Note: the PDK is modified. The flow below ran on ASAP7 with modified .lib files, in which the cells' delays, pin capacitances and power were randomly rescaled. The results are therefore not those of the original ASAP7. The other PDK files (.lef, .gds, wire RC) are unchanged.

## src/rtl/fetch_unit_if.sv

```systemverilog
// fetch_unit_if
// Groups the fetch front end's handshake and memory signals into one bundle.
// master : seen by fetch_unit (drives imem_addr and the delivery outputs)
// slave  : seen by the environment (drives stall, redirect and imem data)
// Signals:
//   stall_i     downstream cannot accept; hold the delivered instruction
//   pc_wr_en    redirect request from write-back
//   new_pc      redirect target
//   imem_addr   fetch address to the synchronous instruction memory
//   imem_rdata  memory data for the address issued the previous cycle
//   instr_o     delivered instruction (NOP when not valid)
//   pc_o        address of instr_o
//   valid_o     instr_o/pc_o valid
//   flush_o     clear downstream pipe registers this cycle
interface fetch_unit_if #(
    parameter int PC_WIDTH    = 16,
    parameter int INSTR_WIDTH = 16
);
    logic                   stall_i;
    logic                   pc_wr_en;
    logic [PC_WIDTH-1:0]    new_pc;
    logic [PC_WIDTH-1:0]    imem_addr;
    logic [INSTR_WIDTH-1:0] imem_rdata;
    logic [INSTR_WIDTH-1:0] instr_o;
    logic [PC_WIDTH-1:0]    pc_o;
    logic                   valid_o;
    logic                   flush_o;

    modport master (
        input  stall_i, pc_wr_en, new_pc, imem_rdata,
        output imem_addr, instr_o, pc_o, valid_o, flush_o
    );

    modport slave (
        output stall_i, pc_wr_en, new_pc, imem_rdata,
        input  imem_addr, instr_o, pc_o, valid_o, flush_o
    );
endinterface

```

## src/rtl/fetch_unit.sv

```systemverilog
// fetch_unit
// Instruction-fetch front end. Owns the PC, issues word addresses to a
// synchronous instruction memory (one cycle read latency) and hands the
// returned instruction plus its PC to the fetch/decode pipe register.
// A late redirect from write-back squashes in-flight work; a decode stall
// freezes fetch and parks the delivered instruction in a one-entry skid.
//
// Optional feature macro: FETCH_BRANCH_SHADOW_EN
//   When defined, delivering an instruction whose top nibble equals
//   BRANCH_OPCODE holds fetch for SHADOW_CYCLES cycles before resuming.
//
// Ports:
//   clk    clock, all state on the rising edge
//   reset  synchronous, active-high
//   bus    fetch_unit_if.master (stall/redirect in, imem bus, delivery out)
module fetch_unit #(
    parameter int                     PC_WIDTH      = 16,
    parameter int                     INSTR_WIDTH   = 16,
    parameter logic [PC_WIDTH-1:0]    RESET_PC      = '0,
    parameter logic [INSTR_WIDTH-1:0] NOP_INSTR     = '0,
    parameter logic [3:0]             BRANCH_OPCODE = 4'hF,
    parameter int                     SHADOW_CYCLES = 3
) (
    input  logic         clk,
    input  logic         reset,
    fetch_unit_if.master bus
);

    logic [PC_WIDTH-1:0]    pc_q;
    logic                   inflight_q;
    logic [PC_WIDTH-1:0]    inflight_pc_q;
    logic                   hold_valid_q;
    logic [INSTR_WIDTH-1:0] hold_instr_q;
    logic [PC_WIDTH-1:0]    hold_pc_q;

    logic [INSTR_WIDTH-1:0] out_instr;
    logic [PC_WIDTH-1:0]    out_pc;
    logic                   out_valid;
    logic                   run_state;
    logic                   br_take;
    logic                   fire;

    // The skid entry, once filled, takes precedence over the memory path:
    // during a stall the memory is already returning a newer word.
    always_comb begin
        out_instr = bus.imem_rdata;
        out_pc    = inflight_pc_q;
        if (hold_valid_q) begin
            out_instr = hold_instr_q;
            out_pc    = hold_pc_q;
        end
    end

    // A redirect in the same cycle invalidates whatever is being delivered.
    assign out_valid     = (hold_valid_q | inflight_q) & ~bus.pc_wr_en;
    assign bus.valid_o   = out_valid;
    assign bus.instr_o   = out_valid ? out_instr : NOP_INSTR;
    assign bus.pc_o      = out_pc;
    assign bus.flush_o   = bus.pc_wr_en;
    assign bus.imem_addr = pc_q;

    assign fire = run_state & ~bus.stall_i & ~bus.pc_wr_en & ~br_take;

`ifdef FETCH_BRANCH_SHADOW_EN
    localparam bit SHADOW_ON = (SHADOW_CYCLES > 0);
    localparam int CNT_W     = (SHADOW_CYCLES > 0) ? $clog2(SHADOW_CYCLES + 1) : 1;

    typedef enum logic {
        RUN,
        SHADOW
    } state_t;

    state_t           state;
    logic [CNT_W-1:0] count;

    assign run_state = (state == RUN);
    assign br_take   = SHADOW_ON & out_valid & ~bus.stall_i &
                       (out_instr[INSTR_WIDTH-1 -: 4] == BRANCH_OPCODE);

    // Shadow sequencer: a delivered branch parks fetch for SHADOW_CYCLES
    // cycles; a redirect always drops straight back to RUN.
    always_ff @(posedge clk) begin
        if (reset) begin
            state <= RUN;
            count <= '0;
        end else if (bus.pc_wr_en) begin
            state <= RUN;
            count <= '0;
        end else if (state == SHADOW) begin
            count <= count - CNT_W'(1);
            if (count == CNT_W'(1)) begin
                state <= RUN;
            end
        end else if (br_take) begin
            state <= SHADOW;
            count <= CNT_W'(SHADOW_CYCLES);
        end
    end
`else
    logic unused_shadow_cfg;

    assign run_state         = 1'b1;
    assign br_take           = 1'b0;
    assign unused_shadow_cfg = ^{BRANCH_OPCODE, SHADOW_CYCLES};
`endif

    // Fetch datapath. Priority: reset, redirect, stall, then issue.
    // The skid captures on the first stall cycle only, while imem_rdata
    // still belongs to inflight_pc_q; it drains on the first free cycle,
    // in which the next address is issued so no word is lost or repeated.
    always_ff @(posedge clk) begin
        if (reset) begin
            pc_q          <= RESET_PC;
            inflight_q    <= 1'b0;
            inflight_pc_q <= '0;
            hold_valid_q  <= 1'b0;
            hold_instr_q  <= NOP_INSTR;
            hold_pc_q     <= '0;
        end else if (bus.pc_wr_en) begin
            pc_q         <= bus.new_pc;
            inflight_q   <= 1'b0;
            hold_valid_q <= 1'b0;
        end else if (bus.stall_i) begin
            if (inflight_q && !hold_valid_q) begin
                hold_valid_q <= 1'b1;
                hold_instr_q <= bus.imem_rdata;
                hold_pc_q    <= inflight_pc_q;
            end
        end else begin
            hold_valid_q <= 1'b0;
            if (fire) begin
                pc_q          <= pc_q + PC_WIDTH'(1);
                inflight_q    <= 1'b1;
                inflight_pc_q <= pc_q;
            end else begin
                inflight_q <= 1'b0;
            end
        end
    end

endmodule

```

## src/flat_wrapper.sv

```systemverilog
// flat-port wrapper written by rule: the top's interface ports become plain ports
module fetch_unit_flat 
#(
    parameter int                     PC_WIDTH      = 16,
    parameter int                     INSTR_WIDTH   = 16,
    parameter logic [PC_WIDTH-1:0]    RESET_PC      = '0,
    parameter logic [INSTR_WIDTH-1:0] NOP_INSTR     = '0,
    parameter logic [3:0]             BRANCH_OPCODE = 4'hF,
    parameter int                     SHADOW_CYCLES = 3
)
  (clk, reset, bus_stall_i, bus_pc_wr_en, bus_new_pc, bus_imem_rdata, bus_imem_addr, bus_instr_o, bus_pc_o, bus_valid_o, bus_flush_o);
  fetch_unit_if #(.PC_WIDTH(PC_WIDTH), .INSTR_WIDTH(INSTR_WIDTH)) bus_i ();
  input  logic clk;
  input  logic reset;
  input wire logic [$bits(bus_i.stall_i)-1:0] bus_stall_i;
  input wire logic [$bits(bus_i.pc_wr_en)-1:0] bus_pc_wr_en;
  input wire logic [$bits(bus_i.new_pc)-1:0] bus_new_pc;
  input wire logic [$bits(bus_i.imem_rdata)-1:0] bus_imem_rdata;
  output wire logic [$bits(bus_i.imem_addr)-1:0] bus_imem_addr;
  output wire logic [$bits(bus_i.instr_o)-1:0] bus_instr_o;
  output wire logic [$bits(bus_i.pc_o)-1:0] bus_pc_o;
  output wire logic [$bits(bus_i.valid_o)-1:0] bus_valid_o;
  output wire logic [$bits(bus_i.flush_o)-1:0] bus_flush_o;
  assign bus_i.stall_i = bus_stall_i;
  assign bus_i.pc_wr_en = bus_pc_wr_en;
  assign bus_i.new_pc = bus_new_pc;
  assign bus_i.imem_rdata = bus_imem_rdata;
  assign bus_imem_addr = bus_i.imem_addr;
  assign bus_instr_o = bus_i.instr_o;
  assign bus_pc_o = bus_i.pc_o;
  assign bus_valid_o = bus_i.valid_o;
  assign bus_flush_o = bus_i.flush_o;
  fetch_unit #(.PC_WIDTH(PC_WIDTH), .INSTR_WIDTH(INSTR_WIDTH), .RESET_PC(RESET_PC), .NOP_INSTR(NOP_INSTR), .BRANCH_OPCODE(BRANCH_OPCODE), .SHADOW_CYCLES(SHADOW_CYCLES)) u_core (.clk(clk), .reset(reset), .bus(bus_i));
endmodule
```

## config.mk

```make
export PLATFORM = asap7
export DESIGN_NAME = fetch_unit_flat
export DESIGN_NICKNAME = d
export VERILOG_FILES = /design/src/rtl/fetch_unit_if.sv /design/src/rtl/fetch_unit.sv /design/src/flat_wrapper.sv
export SDC_FILE = /design/constraint.sdc
export NUM_CORES = 1
export LEC_CHECK = 0
export ABC_AREA = 0
export BUFFER_PORTS_ARGS = -buffer_cell BUFx2_ASAP7_75t_R
export CORE_UTILIZATION = 50
export CORNER = TC
export DETAILED_ROUTE_END_ITERATION = 6
export PLACE_DENSITY = 0.78
export SYNTH_ARGS = -nofsm -noshare
export SYNTH_HDL_FRONTEND = slang
export SYNTH_SLANG_ARGS = --single-unit
export TC_NLDM_LIB_FILES = /design/modified/asap7sc7p5t_AO_RVT_TT_nldm_211120.lib /design/modified/asap7sc7p5t_INVBUF_RVT_TT_nldm_220122.lib /design/modified/asap7sc7p5t_OA_RVT_TT_nldm_211120.lib /design/modified/asap7sc7p5t_SIMPLE_RVT_TT_nldm_211120.lib /design/modified/asap7sc7p5t_SEQ_RVT_TT_nldm_220123.lib
export TNS_END_PERCENT = 5
```

## constraint.sdc

```tcl
# times in ps, capacitances in fF
create_clock -name clk -period 170 [get_ports clk]
set_input_delay 8.5 -clock clk [delete_from_list [all_inputs] [get_ports clk]]
set_output_delay 8.5 -clock clk [all_outputs]
set_load 5 [all_outputs]
```

## asap7_excerpts/config.mk

```make
# Some lines of asap7/config.mk
# The design's config.mk overrides what is set with ?=.
export DONT_USE_CELLS          = *x1p*_ASAP7* *xp*_ASAP7*
export DONT_USE_CELLS          += SDF* ICG*
export IO_PLACER_H             ?= M4
export IO_PLACER_V             ?= M5
export MIN_ROUTING_LAYER       ?= M2
export MIN_CLK_ROUTING_LAYER   ?= M4
export MAX_ROUTING_LAYER       ?= M7
```

## asap7_excerpts/tech.lef

```lef
# Some lines of asap7/lef/asap7_tech_1x_201209.lef
LAYER M2
  TYPE ROUTING ;
  DIRECTION HORIZONTAL ;
  WIDTH 0.018 ;
  PITCH 0.045 0.036 ;
END M2
LAYER M3
  TYPE ROUTING ;
  DIRECTION VERTICAL ;
  PITCH 0.036 ;
  WIDTH 0.018 ;
END M3
LAYER M4
  TYPE ROUTING ;
  DIRECTION HORIZONTAL ;
  PITCH 0.048 ;
  WIDTH 0.024 ;
END M4
LAYER M5
  TYPE ROUTING ;
  DIRECTION VERTICAL ;
  PITCH 0.048 ;
  WIDTH 0.024 ;
END M5
LAYER M6
  TYPE ROUTING ;
  DIRECTION HORIZONTAL ;
  PITCH 0.064 ;
  WIDTH 0.032 ;
END M6
LAYER M7
  TYPE ROUTING ;
  DIRECTION VERTICAL ;
  PITCH 0.064 ;
  WIDTH 0.032 ;
  TYPE ROUTING ;
  DIRECTION VERTICAL ;
END M7
# Some lines of asap7/lef/asap7sc7p5t_28_R_1x_220121a.lef
SITE asap7sc7p5t
  CLASS CORE ;
  SIZE 0.054 BY 0.270 ;
END asap7sc7p5t
```

## asap7_excerpts/setRC.tcl

```tcl
# Some lines of asap7/setRC.tcl
# Resistance in kohm and capacitance in fF, per um of wire. Final timing uses extracted values instead.
set_layer_rc -layer M2 -resistance 4.62311E-02 -capacitance 1.84542E-01
set_layer_rc -layer M3 -resistance 3.63251E-02 -capacitance 1.53955E-01
set_layer_rc -layer M4 -resistance 2.03083E-02 -capacitance 1.89434E-01
set_layer_rc -layer M5 -resistance 1.93005E-02 -capacitance 1.71593E-01
set_layer_rc -layer M6 -resistance 1.18619E-02 -capacitance 1.76146E-01
set_layer_rc -layer M7 -resistance 1.25311E-02 -capacitance 1.47030E-01
set_wire_rc -signal -resistance 3.23151E-02 -capacitance 1.73323E-01
set_wire_rc -clock -resistance 5.13971E-02 -capacitance 1.44549E-01
```

## asap7_excerpts/modified/cells.lib

```liberty
/* modified .lib (not the original values) */
/* Excerpt of the modified library that the flow read. Cells: for some kinds of gate, the type with
   the most instances after synthesis of the first run. Some cells of the worst setup path after
   layout of the first run are included. Delay tables are given for some arcs of that path, cut to
   the rows and columns near its slews and loads. Where several tables fit an arc's edges, the
   slowest sets its delay; tables that set no delay on this path are left out. Further tables are
   examples, with their first few index points only. Units and nominal conditions, the same in each
   file, are given once. Other cells, attributes and tables are omitted. */
/* /design/modified/asap7sc7p5t_AO_RVT_TT_nldm_211120.lib (modified) */
library (asap7sc7p5t_AO_RVT_TT_nldm_211120) {
  delay_model : table_lookup;
  capacitive_load_unit (1,ff);
  leakage_power_unit : "1pW";
  time_unit : "1ps";
  voltage_unit : "1V";
  nom_voltage : 0.7;
  lu_table_template (delay_template_7x7_x1) {
    variable_1 : input_net_transition;
    variable_2 : total_output_net_capacitance;
  }
  cell (AO21x1_ASAP7_75t_R) {
    area : 0.08748;
    leakage_power () {
      value : 110.413;
    }
    pin (Y) {
      direction : output;
      function : "(A1 * A2) + (B)";
      timing () {
        related_pin : "A1";
        timing_sense : positive_unate;
        timing_type : combinational;
        cell_rise (delay_template_7x7_x1) {
          index_1 ("5, 10");
          index_2 ("0.72, 1.44");
          values ( \
            "16.9968, 20.3328", \
            "18.1262, 21.4606" \
          );
        }
      }
    }
    pin (A1) {
      direction : input;
      capacitance : 0.45038;
    }
    pin (A2) {
      direction : input;
      capacitance : 0.461716;
    }
    pin (B) {
      direction : input;
      capacitance : 0.462297;
    }
  }
}
/* /design/modified/asap7sc7p5t_INVBUF_RVT_TT_nldm_220122.lib (modified) */
library (asap7sc7p5t_INVBUF_RVT_TT_nldm_211120) {
  lu_table_template (delay_template_7x7_x1) {
    variable_1 : input_net_transition;
    variable_2 : total_output_net_capacitance;
  }
  cell (BUFx2_ASAP7_75t_R) {
    area : 0.0729;
    leakage_power () {
      value : 84.5841;
    }
    pin (Y) {
      direction : output;
      function : "A";
    }
    pin (A) {
      direction : input;
      capacitance : 0.496879;
    }
  }
  cell (BUFx6f_ASAP7_75t_R) {
    area : 0.1458;
    pin (Y) {
      direction : output;
      function : "A";
      timing () {
        related_pin : "A";
        timing_sense : positive_unate;
        timing_type : combinational;
        cell_fall (delay_template_7x7_x1) {
          index_1 ("20, 40");
          index_2 ("2.88, 5.76, 11.52");
          values ( \
            "17.0083, 18.7831, 21.7974", \
            "21.819, 23.6818, 26.8008" \
          );
        }
      }
    }
    pin (A) {
      direction : input;
      capacitance : 1.11867;
    }
  }
  cell (INVx1_ASAP7_75t_R) {
    area : 0.04374;
    leakage_power () {
      value : 22.5099;
    }
    pin (Y) {
      direction : output;
      function : "!A";
    }
    pin (A) {
      direction : input;
      capacitance : 0.557935;
    }
  }
  cell (INVx4_ASAP7_75t_R) {
    area : 0.08748;
    pin (Y) {
      direction : output;
      function : "!A";
      timing () {
        related_pin : "A";
        timing_sense : negative_unate;
        timing_type : combinational;
        cell_fall (delay_template_7x7_x1) {
          index_1 ("20, 40, 80");
          index_2 ("5.76, 11.52, 23.04, 46.08");
          values ( \
            "9.27338, 12.9601, 19.6766, 33.0142", \
            "12.3575, 17.3178, 24.843, 38.0315", \
            "16.3628, 23.2486, 33.2996, 48.3455" \
          );
        }
      }
    }
    pin (A) {
      direction : input;
      capacitance : 2.10281;
    }
  }
}
/* /design/modified/asap7sc7p5t_OA_RVT_TT_nldm_211120.lib (modified) */
library (asap7sc7p5t_OA_RVT_TT_nldm_211120) {
  lu_table_template (delay_template_7x7_x1) {
    variable_1 : input_net_transition;
    variable_2 : total_output_net_capacitance;
  }
  power_lut_template (power_template_7x7_x1) {
    variable_1 : input_transition_time;
    variable_2 : total_output_net_capacitance;
  }
  cell (OA211x2_ASAP7_75t_R) {
    area : 0.11664;
    leakage_power () {
      value : 133.095;
    }
    pin (Y) {
      direction : output;
      function : "(A1 * B * C) + (A2 * B * C)";
      internal_power () {
        related_pin : "C";
        when : "(!A1 * A2 * B)";
        rise_power (power_template_7x7_x1) {
          index_1 ("5, 10");
          index_2 ("1.44, 2.88, 5.76");
          values ( \
            "0.135014, 0.139449, 0.145115", \
            "0.1336, 0.138134, 0.14419" \
          );
        }
      }
    }
    pin (A1) {
      direction : input;
      capacitance : 0.488092;
    }
    pin (A2) {
      direction : input;
      capacitance : 0.516908;
    }
    pin (B) {
      direction : input;
      capacitance : 0.393812;
    }
    pin (C) {
      direction : input;
      capacitance : 0.404454;
    }
  }
  cell (OA21x2_ASAP7_75t_R) {
    area : 0.10206;
    pin (Y) {
      direction : output;
      function : "(A1 * B) + (A2 * B)";
      timing () {
        related_pin : "B";
        timing_sense : positive_unate;
        timing_type : combinational;
        when : "(A1 * !A2)";
        cell_rise (delay_template_7x7_x1) {
          index_1 ("5, 10");
          index_2 ("1.44, 2.88, 5.76");
          values ( \
            "16.3446, 19.1029, 23.8873", \
            "17.2077, 19.9647, 24.7595" \
          );
        }
      }
    }
    pin (A1) {
      direction : input;
      capacitance : 0.554684;
    }
    pin (A2) {
      direction : input;
      capacitance : 0.584891;
    }
    pin (B) {
      direction : input;
      capacitance : 0.572654;
    }
  }
}
/* /design/modified/asap7sc7p5t_SIMPLE_RVT_TT_nldm_211120.lib (modified) */
library (asap7sc7p5t_SIMPLE_RVT_TT_nldm_211120) {
  lu_table_template (delay_template_7x7_x1) {
    variable_1 : input_net_transition;
    variable_2 : total_output_net_capacitance;
  }
  power_lut_template (power_template_7x7_x1) {
    variable_1 : input_transition_time;
    variable_2 : total_output_net_capacitance;
  }
  cell (AND3x1_ASAP7_75t_R) {
    area : 0.08748;
    leakage_power () {
      value : 59.4484;
    }
    pin (Y) {
      direction : output;
      function : "(A * B * C)";
      timing () {
        related_pin : "A";
        timing_sense : positive_unate;
        timing_type : combinational;
        cell_rise (delay_template_7x7_x1) {
          index_1 ("5, 10, 20");
          index_2 ("0.72, 1.44, 2.88");
          values ( \
            "21.4651, 25.1719, 31.5111", \
            "22.735, 26.4881, 32.7545", \
            "25.5438, 29.189, 35.5172" \
          );
        }
      }
    }
    pin (A) {
      direction : input;
      capacitance : 0.524882;
    }
    pin (B) {
      direction : input;
      capacitance : 0.492183;
    }
    pin (C) {
      direction : input;
      capacitance : 0.491538;
    }
  }
  cell (NAND2x1_ASAP7_75t_R) {
    area : 0.08748;
    leakage_power () {
      value : 39.2313;
    }
    pin (Y) {
      direction : output;
      function : "(!A) + (!B)";
      timing () {
        related_pin : "A";
        timing_sense : negative_unate;
        timing_type : combinational;
        cell_rise (delay_template_7x7_x1) {
          index_1 ("10, 20");
          index_2 ("0.72, 1.44");
          values ( \
            "7.7392, 9.69856", \
            "10.0804, 12.0029" \
          );
        }
      }
      internal_power () {
        related_pin : "B";
        rise_power (power_template_7x7_x1) {
          index_1 ("5, 10, 20");
          index_2 ("0.72, 1.44");
          values ( \
            "0.1842, 0.191528", \
            "0.176954, 0.182695", \
            "0.169785, 0.174153" \
          );
        }
      }
    }
    pin (A) {
      direction : input;
      capacitance : 0.851557;
    }
    pin (B) {
      direction : input;
      capacitance : 0.851685;
    }
  }
  cell (NOR2x1_ASAP7_75t_R) {
    area : 0.08748;
    leakage_power () {
      value : 52.5202;
    }
    pin (Y) {
      direction : output;
      function : "(!A * !B)";
      timing () {
        related_pin : "A";
        timing_sense : negative_unate;
        timing_type : combinational;
        cell_rise (delay_template_7x7_x1) {
          index_1 ("5, 10, 20");
          index_2 ("0.72, 1.44");
          values ( \
            "8.07165, 10.5117", \
            "9.37932, 11.8386", \
            "11.4555, 14.1921" \
          );
        }
      }
    }
    pin (A) {
      direction : input;
      capacitance : 0.821115;
    }
    pin (B) {
      direction : input;
      capacitance : 0.834088;
    }
  }
  cell (OR3x1_ASAP7_75t_R) {
    area : 0.08748;
    leakage_power () {
      value : 67.1748;
    }
    pin (Y) {
      direction : output;
      function : "(A) + (B) + (C)";
      timing () {
        related_pin : "A";
        timing_sense : positive_unate;
        timing_type : combinational;
        cell_rise (delay_template_7x7_x1) {
          index_1 ("5, 10, 20");
          index_2 ("0.72, 1.44, 2.88");
          values ( \
            "8.7811, 10.8009, 14.6393", \
            "9.88706, 11.903, 15.7475", \
            "11.7846, 13.8054, 17.6541" \
          );
        }
      }
    }
    pin (A) {
      direction : input;
      capacitance : 0.419971;
    }
    pin (B) {
      direction : input;
      capacitance : 0.392674;
    }
    pin (C) {
      direction : input;
      capacitance : 0.392877;
    }
  }
  cell (XNOR2x2_ASAP7_75t_R) {
    area : 0.16038;
    leakage_power () {
      value : 165.576;
    }
    pin (Y) {
      direction : output;
      function : "(A * B) + (!A * !B)";
      timing () {
        related_pin : "A";
        timing_sense : positive_unate;
        timing_type : combinational;
        when : "B";
        cell_rise (delay_template_7x7_x1) {
          index_1 ("5, 10, 20");
          index_2 ("1.44, 2.88, 5.76");
          values ( \
            "14.0768, 16.4524, 20.5322", \
            "14.819, 17.1943, 21.2749", \
            "16.2641, 18.6316, 22.697" \
          );
        }
      }
    }
    pin (A) {
      direction : input;
      capacitance : 0.700312;
    }
    pin (B) {
      direction : input;
      capacitance : 0.677051;
    }
  }
}
/* /design/modified/asap7sc7p5t_SEQ_RVT_TT_nldm_220123.lib (modified) */
library (asap7sc7p5t_SEQ_RVT_TT_nldm_220123) {
  lu_table_template (delay_template_7x7) {
    variable_1 : input_net_transition;
    variable_2 : total_output_net_capacitance;
  }
  power_lut_template (passive_power_template_7x1) {
    variable_1 : input_transition_time;
  }
  cell (DFFHQNx1_ASAP7_75t_R) {
    area : 0.2916;
    leakage_power () {
      value : 98.7869;
    }
    pin (QN) {
      direction : output;
      function : "IQN";
      timing () {
        related_pin : "CLK";
        timing_sense : non_unate;
        timing_type : rising_edge;
        cell_rise (delay_template_7x7) {
          index_1 ("20, 40");
          index_2 ("2.88, 5.76, 11.52");
          values ( \
            "40.1057, 48.356, 63.0094", \
            "43.4591, 51.7067, 66.3685" \
          );
        }
      }
    }
    pin (CLK) {
      direction : input;
      capacitance : 0.427262;
      internal_power () {
        when : "(!D * !QN)";
        fall_power (passive_power_template_7x1) {
          index_1 ("5, 10, 20");
          values ( \
            "0.545145, 0.541885, 0.536281" \
          );
        }
      }
    }
    pin (D) {
      direction : input;
      capacitance : 0.50294;
    }
    ff (IQN,IQNN) {
      clocked_on : "CLK";
      next_state : "!D";
    }
  }
}
```

Results with the modified .lib:
Yosys cells after proc, flatten, opt, wreduce, memory -nomap -nowiden:

Index checks and enable logic that the tools add are counted.

* register bits after elaboration: 66
* bits of input ports: 36
* output and inout port bits: 50

* $add $sub $neg: 1
* equality and inequality tests: 1
* multiplexer cells: 7
* bitwise operators: 5
* reductions and logical operators: 8

Operators with widths (number)
* 16-bit two-way mux: 6
* 16-bit by 1-bit adder with 16-bit output, second input constant: 1
* 3-bit AND reduction: 2
* 3-bit OR reduction: 1
* 1-bit AND: 2
* 2-bit by 1-bit inequality test with 1-bit output, second input constant: 1
* 1-bit NOT: 2
* 2-bit AND reduction: 1
* 2-bit nonzero test: 1
* 2-bit OR reduction: 1
* 1-bit logical AND: 1
* 1-bit logical NOT: 1
* 1-bit two-way mux: 1
* 1-bit OR: 1

Depth between registers and ports, before layout:

Gate-level depths: netlist of the first run.

* depth after elaboration: 5
* mapped depth: 7

Worst setup path before layout of the first run:

No wires, ideal clock.

* path kind: register -> register
* start point: reg u_core.pc_q[5], in the netlist u_core.bus.imem_addr[5]
* end point: reg u_core.pc_q[15], in the netlist u_core.bus.imem_addr[15]
* setup time: 2.9 ps
* arrival: 181.2 ps
* slack: -14.1 ps
* stages on the path, launching flop included: 7
* buffers on the path: 2
* period minus slack after synthesis: 184.1 ps
* cells stage by stage: DFFHQNx1 > OR4x1 > BUFx6f > OR5x1 > OA211x2 > AO221x1 > BUFx3

* longest elaborated chain between the ends: 4

RTL lines
* from (decl): line fetch_unit.sv:29 `logic [PC_WIDTH-1:0] pc_q;`
* from (signal assigned): line fetch_unit.sv:120 `pc_q <= bus.new_pc;`
* from (signal assigned): line fetch_unit.sv:132 `pc_q <= pc_q + PC_WIDTH'(1);`
* 16-bit by 1-bit adder with 16-bit output: line fetch_unit.sv:132
* 16-bit two-way mux: line fetch_unit.sv:131 `if (fire) begin`
* 16-bit two-way mux: line fetch_unit.sv:123 `end else if (bus.stall_i) begin`
* 16-bit two-way mux: line fetch_unit.sv:119 `end else if (bus.pc_wr_en) begin`

No other way between the ends. The select of a mux whose other input is x is not followed.
A chain may end at the register's enable or synchronous reset.

Worst setup path after layout of the first run:

* start point: reg u_core.hold_valid_q
* end point: out bus_pc_o[12]

* longest elaborated chain between the ends: 1

RTL lines
* from (decl): line fetch_unit.sv:32 `logic hold_valid_q;`
* from (signal assigned): line fetch_unit.sv:116 `hold_valid_q <= 1'b0;`
* from (signal assigned): line fetch_unit.sv:122 `hold_valid_q <= 1'b0;`
* from (signal assigned): line fetch_unit.sv:125 `hold_valid_q <= 1'b1;`
* 16-bit two-way mux: line fetch_unit.sv:48 `if (hold_valid_q) begin`
* to (decl): line flat_wrapper.sv:21 `output wire logic [$bits(bus_i.pc_o)-1:0] bus_pc_o;`

No other way between the ends.

Use of the excerpt's cells after synthesis of the first run:

Cells by type
* NAND2x1: number 85, area of all instances 7.436 µm²
* OA211x2: number 68, area of all instances 7.932 µm²
* DFFHQNx1: number 66, area of all instances 19.246 µm²
* INVx1: number 37, area of all instances 1.618 µm²
* BUFx2: number 36, area of all instances 2.624 µm²
* OA21x2: number 24, area of all instances 2.449 µm²
* AND3x1: number 13, area of all instances 1.137 µm²
* OR3x1: number 12, area of all instances 1.050 µm²
* AO21x1: number 7, area of all instances 0.612 µm²
* NOR2x1: number 4, area of all instances 0.350 µm²
* XNOR2x2: number 3, area of all instances 0.481 µm²
* BUFx6f: number 1, area of all instances 0.146 µm²
* other types (16): number 45, area of all instances 5.059 µm²
* all cells: number 401, area of all instances 50.141 µm²

Worst setup path after layout of the first run, arc by arc:

Extracted parasitics: loads include the wires, and delays are computed at the effective capacitance, not at the whole load.

* path kind: register -> output
* launch clock arrival: 46.9 ps

Arc by arc
* DFFHQNx1: timing arc CLK -> QN, edges rise -> rise, input wire delay 0.0 ps, input slew 25.0 ps, output load 4.03 fF, arc delay 44.1 ps, arrival at the output 91.0 ps
* INVx4: timing arc A -> Y, edges rise -> fall, input wire delay 0.4 ps, input slew 29.9 ps, output load 12.32 fF, arc delay 15.0 ps, arrival at the output 106.4 ps
* BUFx6f: timing arc A -> Y, edges fall -> fall, input wire delay 1.3 ps, input slew 20.6 ps, output load 11.11 fF, arc delay 21.0 ps, arrival at the output 128.7 ps
* NAND2x1: timing arc A -> Y, edges fall -> rise, input wire delay 1.8 ps, input slew 16.0 ps, output load 0.64 fF, arc delay 8.9 ps, arrival at the output 139.4 ps
* OA21x2: timing arc B -> Y, edges rise -> rise, input wire delay 0.0 ps, input slew 8.9 ps, output load 0.78 fF, arc delay 15.7 ps, arrival at the output 155.2 ps
* BUFx2: timing arc A -> Y, edges rise -> rise, input wire delay 0.1 ps, input slew 7.0 ps, output load 5.35 fF, arc delay 20.7 ps, arrival at the output 175.9 ps

* arrival: 176.8 ps
* required time: 161.5 ps
* slack: -15.3 ps

Results with the modified .lib:
==> flow_summary.ini, run 1 <==
[drt]
firstDrtPassIters = 6
vias = 4161
dr.first_iter.drc_count = 156
dr_wl_m3_um = 520
wirelength_mm = 1.10
postRouteAntennaNets = 0
viasPerCell = 6.71
wl_m4_um = 109
remaining_drc_errors = 0
routedWlPerCell_um = 1.77
drt-m2-wl_um = 421

[logic_synthesis]
synth_comb_area_leader = compound AO/OA/AOI/OAI gates
synth_top_area_share_pct = 38.4
syn_area_per_cell_um2 = 0.125
synthesis.area_um2 = 50.1
synth_top_cell_by_area = DFFHQNx1
synth-seq-area-share_pct = 38.4
ys_types = 28
yosys_warnings = 1
ys_ff_latch = 66
yosys.area_share.simple_pct = 25.2
synthAdderAreaFrac_pct = 0
synthXorXnorAreaFrac_pct = 0.960
synth_cells = 401
synthTopCellsByArea = DFFHQNx1 (38%), OA211x2 (16%), NAND2x1 (15%), BUFx2 (5.2%), OA21x2 (4.9%)
synth_compound_area_share_pct = 26.6
synth_nets = 437

[critical_path]
slowest_stage = DFFHQNx1
reg2reg_slack_ps = 5
slowest_delay_ps = 44
criticalPathCategory = flop to output port
crit_path_max_fanout = 15
crit_path_start_kind = flop
timing.rr.start = u_core.bus.imem_addr[2]
crit_required_ps = 162
worstSetupEndpointType = output port
critical_path.cell_chain = INVx4 > BUFx6f > NAND2x1 > OA21x2 > BUFx2
reg2reg_depth = 5
timing.rr.end = u_core.bus.imem_addr[12]
critPathArrivalTime_ps = 177

[global_routing]
track_usage_pct = 9.18
grt_max_degree = 35
grt_pass1_vias = 3850
grt_pass1_wl_mm = 1.77
gr-total-overflow = 0

[timing]
period_minus_slack_ps = 185
fin_skew_ps = 4.04
hold_viol = 0
rsz0062_at_grt = true
hold_ws_ps = 3.85
maxSlewViolCount = 0
max_slew_margin_pct = 74.1
fmax_ghz = 5.40
worst_pin_slew_ps = 82.7
setup_violations = 32
timing.final.ws_setup_ps = -15.3
finalCritPeriodShare_pct = 109

[cells_and_area]
mostFrequentLayoutCell = BUFx2
nets = 579
final_core_util_pct = 69.1
fin_area_um2 = 66.7
nFillCells = 480
antenna_cells = 0
final_cell_mix = BUFx2 (120), NAND2x1 (84), OA211x2 (68)
drive_gt1_share_pct = 54.0
synthToLayoutAreaGrowth_pct = 33.1

[outcome]
violations = negative setup slack
status = finished, violations left

[clock_network]
clock-sinks = 66
cts_tree = built
clk_pin_slew_ps = 25
clock_latency_ps = 47
cts_made_buffers = 9
clk_path_buf_depth = 2
htree_levels = 3
cts_root_buf = BUFx2

[worst_hold_path]
holdPathEnd = u_core.bus.imem_addr[11]
worstHoldStart = bus_new_pc[11]
hold_depth = 3
hold_class = input pin to flop

[floorplanning]
die-area_um2 = 144
start_util_pct = 51.9
die_y_um = 12.0
die_w_um = 12.0
rows = 36
io_pins = 86
core_um2 = 96.6

[place]
placed_cell_area_um2 = 58.1
port_buffers = 85
place.gp.congestion = 0.527
place_hpwl_um = 724

[power_and_ir_drop]
leakage_uw = 0.0426
power.density_mw_per_mm2 = 15700
ir_drop_uv = 6720

[job]
drv_cap = 0
-- timing repair --
item,4_1_cts,5_1_grt
setup buffers,1,0
resized for setup,97,1
endpoints found under the hold margin,29,0
hold buffers,53,0
cloned,5,0
setup endpoints to repair,32,32
pin swaps,7,10
-- worst max-delay path by stage --
stage / start / end / cells after the start
2_1_floorplan: u_core.bus.imem_addr[5] / u_core.bus.imem_addr[15] / 6
3_3_place_gp: u_core.bus.imem_addr[5] / u_core.bus.imem_addr[15] / 4
3_5_place_dp: u_core.bus.imem_addr[5] / u_core.bus.imem_addr[15] / 4
4_1_cts: u_core.hold_valid_q / bus_pc_o[12] / 5
5_1_grt: u_core.hold_valid_q / bus_instr_o[5] / 5
6_report: u_core.hold_valid_q / bus_pc_o[12] / 5
-- report_power, final --
group	leakage (uW)	total, uW	internal (uW)	switching (uW)
registers	0.00632	470	458	12.6
clock network	0.00114	344	189	155
logic	0.0351	235	129	107
total	0.0426	1050	775	274
-- layer usage --
metal	up-vias	global-route usage (%)	part of all wire, %
M7	-	0	0
M6	0	0	0
M5	0	3.51	4.0
M4	52	2.55	9.9
M3	253	17.8	47
M2	2193	21.1	38
M1	1663	-	-
-- area by class of cell --
cell class | instances | area [um2] | share of cell area, %
Sequential cell | 66 | 19.2 | 28.8
Multi-Input combinational cell | 260 | 26.5 | 39.7
Tap cell | 72 | 2.10 | 3.15
Clock inverter | 2 | 0.190 | 0.284
Clock buffer | 14 | 1.41 | 2.12
Inverter | 37 | 1.66 | 2.49
Timing Repair Buffer | 169 | 15.6 | 23.4
-- cell families (layout without fill, tap and decap cells) --
group | after synthesis | after routing
buf+inv | 75 | 222
flops | 66 | 66
xor+xnor | 3 | 3
compound gates | 117 | 117
simple gates | 140 | 140
-- per-stage QoR --
stage	worst slack (ps)	total power (uW)	TNS, ps	cells
finish	-15.3	1050	-354	620
global route	-22.8	1070	-611	620
CTS	-14.1	1050	-337	620
detailed placement	9.25	678	0	545
global placement	11.7	677	0	545
floorplan	-8.33	616	-8.33	401
-- synthesized netlist by cell type, drive strengths merged --
cell type	instances
OA21	24
NAND2	85
OA211	68
AND3	13
AND2	8
BUF	38
OR5	2
AND5	1
AOI21	4
OAI21	6
OR3	12
NOR2	4
NOR3	1
XNOR2	3
OR2	6
OR4	6
AO221	3
DFFHQN	66
INV	37
AOI211	2
OAI22	1
AND4	1
AO32	2
NAND3	1
AO21	7
-- registers in the layout, summed over array words and instances, names as in the netlist --
signal / flops
u_core.hold_instr_q: 16
u_core.inflight_pc_q: 16
u_core.hold_pc_q: 16
u_core.inflight_q: 1
u_core.bus.imem_addr: 16
u_core.hold_valid_q: 1
-- worst max-delay path: cells and delay by family (launching register included) --
kind | cells | cell delay, ps
buffers and inverters | 3 | 57
and+or+nand+nor | 1 | 9
AOI/OAI and AO/OA | 1 | 16
DFF | 1 | 44
(Power assumes the default switching activity.)
==> inputs of run 2 (changes only) <==
- ABC_AREA: 0 -> 1
- CORE_UTILIZATION: 50 -> 51
Results with the modified .lib:
==> run 2 against run 1 <==
Compared with the run above:
- the run still ends with negative setup slack unresolved
- critical path depth is the same
- sequential power rose by 1%
- wire length is 4.6% higher
- area after synthesis up 18%
- setup slack worse by 6.2 ps
- critical path type unchanged
- largest power group unchanged
==> flow_summary.ini, run 2 <==
[outcome]
status = finished, violations left
violations = negative setup slack

[drt]
postRouteAntennaNets = 0
dr_wl_m3_um = 557
vias = 4400
wirelength_mm = 1.15
firstDrtPassIters = 4
dr.first_iter.drc_count = 102
drt-m2-wl_um = 432
wl_m4_um = 114
remaining_drc_errors = 0
routedWlPerCell_um = 1.61
viasPerCell = 6.17

[logic_synthesis]
ys_types = 25
syn_area_per_cell_um2 = 0.117
synth_top_cell_by_area = DFFHQNx1
synth_top_area_share_pct = 32.5
synth.most_common_cell = INVx1
synth_nets = 542
ys.flop_type = DFFHQNx1
synthesis.area_um2 = 59.2
synth_cells = 506
synth-seq-area-share_pct = 32.5
synthTopCellsByArea = DFFHQNx1 (33%), NAND2x1 (11%), OAI21x1 (9.5%), NOR2x1 (9.2%), AOI21x1 (7.7%)
ys_ff_latch = 66
yosys_warnings = 1
async_flop_share_pct = 0
ys_top_cells_by_count = INVx1 (92), NAND2x1 (74), DFFHQNx1 (66)

[floorplanning]
die_y_um = 12.8
rows = 39
start_util_pct = 52.6
die_w_um = 12.8
io_pins = 86
die-area_um2 = 163
core_um2 = 113

[cells_and_area]
drive_gt1_share_pct = 29.9
synthToLayoutAreaGrowth_pct = 22.5
nets = 666
mostFrequentLayoutCell = BUFx2
seqCellArea_um2 = 19.3
final_cell_mix = BUFx2 (103), INVx1 (91), NAND2x1 (74)
antenna_cells = 0
fin_area_um2 = 72.5
nFillCells = 593
multi_input_area_um2 = 32.2

[clock_network]
clk_pin_slew_ps = 17
clock-sinks = 66
clk_path_buf_depth = 2
clock_latency_ps = 48
cts_tree = built
cts_root_buf = BUFx4
cts_made_buffers = 9
htree_levels = 3

[critical_path]
worstSetupEndpointType = output port
crit_required_ps = 162
crit_path_start_kind = flop
criticalPathCategory = flop to output port
critPathArrivalTime_ps = 183
crit_path_max_fanout = 17

[timing]
max_slew_margin_pct = 73.6
maxSlewViolCount = 0
hold_viol = 0
setup_violations = 39
timing.final.ws_setup_ps = -21.4
finalCritPeriodShare_pct = 113
fin_skew_ps = 3.29
fmax_ghz = 5.22
rsz0062_at_grt = true
period_minus_slack_ps = 191
worst_pin_slew_ps = 84.4

[power_and_ir_drop]
switching_share_pct = 27.7
finalPower_uw = 1040
intPower_uw = 755
power_frac_comb_pct = 22.5
p_sw_uw = 289
p_seq_share_pct = 45.5
clkPwrFrac_pct = 32.0
leakage_uw = 0.0390
power.density_mw_per_mm2 = 14400
ir_drop_uv = 7640

[global_routing]
track_usage_pct = 8.81
grt_pass1_vias = 4293
gr-total-overflow = 0
grt_pass1_wl_mm = 1.90
grt_max_degree = 36

[place]
port_buffers = 85
place_hpwl_um = 834
place.gp.congestion = 0.527
placed_cell_area_um2 = 65.6

[job]
drv_cap = 0

[worst_hold_path]
hold_class = input pin to flop
run 2: cell count changes after synthesis, moves of 7 or more:
cell,delta
AND3x1,-12
NAND3x1,+12
NAND2x1,-11
NOR2x1,+58
OA21x2,-20
OA211x2,-58
BUFx2,-24
AOI21x1,+35
OAI21x1,+42
BUFx3,+7
OR3x1,-11
AO21x1,+36
INVx1,+55
BUFx6f,+7
run 2: through the flow:
step / setup WS [ps] / setup TNS [ps] / instances / hold WS (ps) / utilization, %
floorplan: 22.3 / 0 / 506 / 15.0 / -
global placement: 14.9 / 0 / 652 / 30.7 / 58.3
detailed placement: 14.5 / 0 / 652 / 31.2 / 58.3
CTS: -20.1 / -473 / 712 / 1.13 / 64.0
global route: -29.3 / -879 / 713 / 0.627 / 64.4
finish: -21.4 / -571 / 713 / 2.45 / 64.4
run 2: area by class of cell:
cell class	count	share of cell area (%)
Clock buffer	14	1.91
Clock inverter	2	0.201
Inverter	98	6.10
Multi-Input combinational cell	311	44.4
Sequential cell	66	26.6
Tap cell	78	3.14
Timing Repair Buffer	144	17.6
run 2: worst paths after layout:
kind / cells past startpoint / from / endpoint / slack, ps
worst min register to register: 1 / u_core.hold_pc_q[12] / u_core.hold_pc_q[12] / 34
worst max-delay path: 5 / u_core.hold_valid_q / bus_instr_o[1] / -21
worst max register to register: 6 / u_core.hold_valid_q / u_core.hold_instr_q[6] / -1
worst min-delay path: 6 / bus_new_pc[3] / u_core.bus.imem_addr[3] / 2
run 2: worst max-delay path, stage by stage, from the launching register on:
cell and delay, ps:
DFFHQNx2 51, NAND2x1 13, AND2x6 33, NAND2x1 8, INVx1 8, BUFx6f 15
run 2: logic make-up after synthesis:
group | Yosys count | synth area share [%]
AOI/OAI and AO/OA | 153 | 28.7
and+or+nand+nor | 158 | 25.4
buffers and inverters | 129 | 13.4
DFF | 66 | 32.5
run 2: routing by layer:
layer,track usage (%),vias to the layer above,part of all wire [%]
M1,-,1830,-
M2,19.4,2313,38
M3,17.4,210,49
M4,3.30,47,9.9
M5,2.93,0,3.7
M6,0,0,0
M7,0,-,0
run 2: power groups by stage:
stage / combinational, uW / sequential, uW / clock (uW)
floorplan: 156 / 488 / 0
finish: 235 / 475 / 334
CTS: 235 / 475 / 336
detailed placement: 205 / 489 / 0
global placement: 202 / 489 / 0
global route: 246 / 476 / 351
run 2: what timing repair did:
item                                   in CTS  in global routing
pin swaps                                   1                  0
setup buffers                               1                  0
gates resized for setup                    54                  5
hold buffers                               42                  0
gates cloned                                1                  1
endpoints found under the hold margin      29                  0
setup endpoints to repair                  33                 35
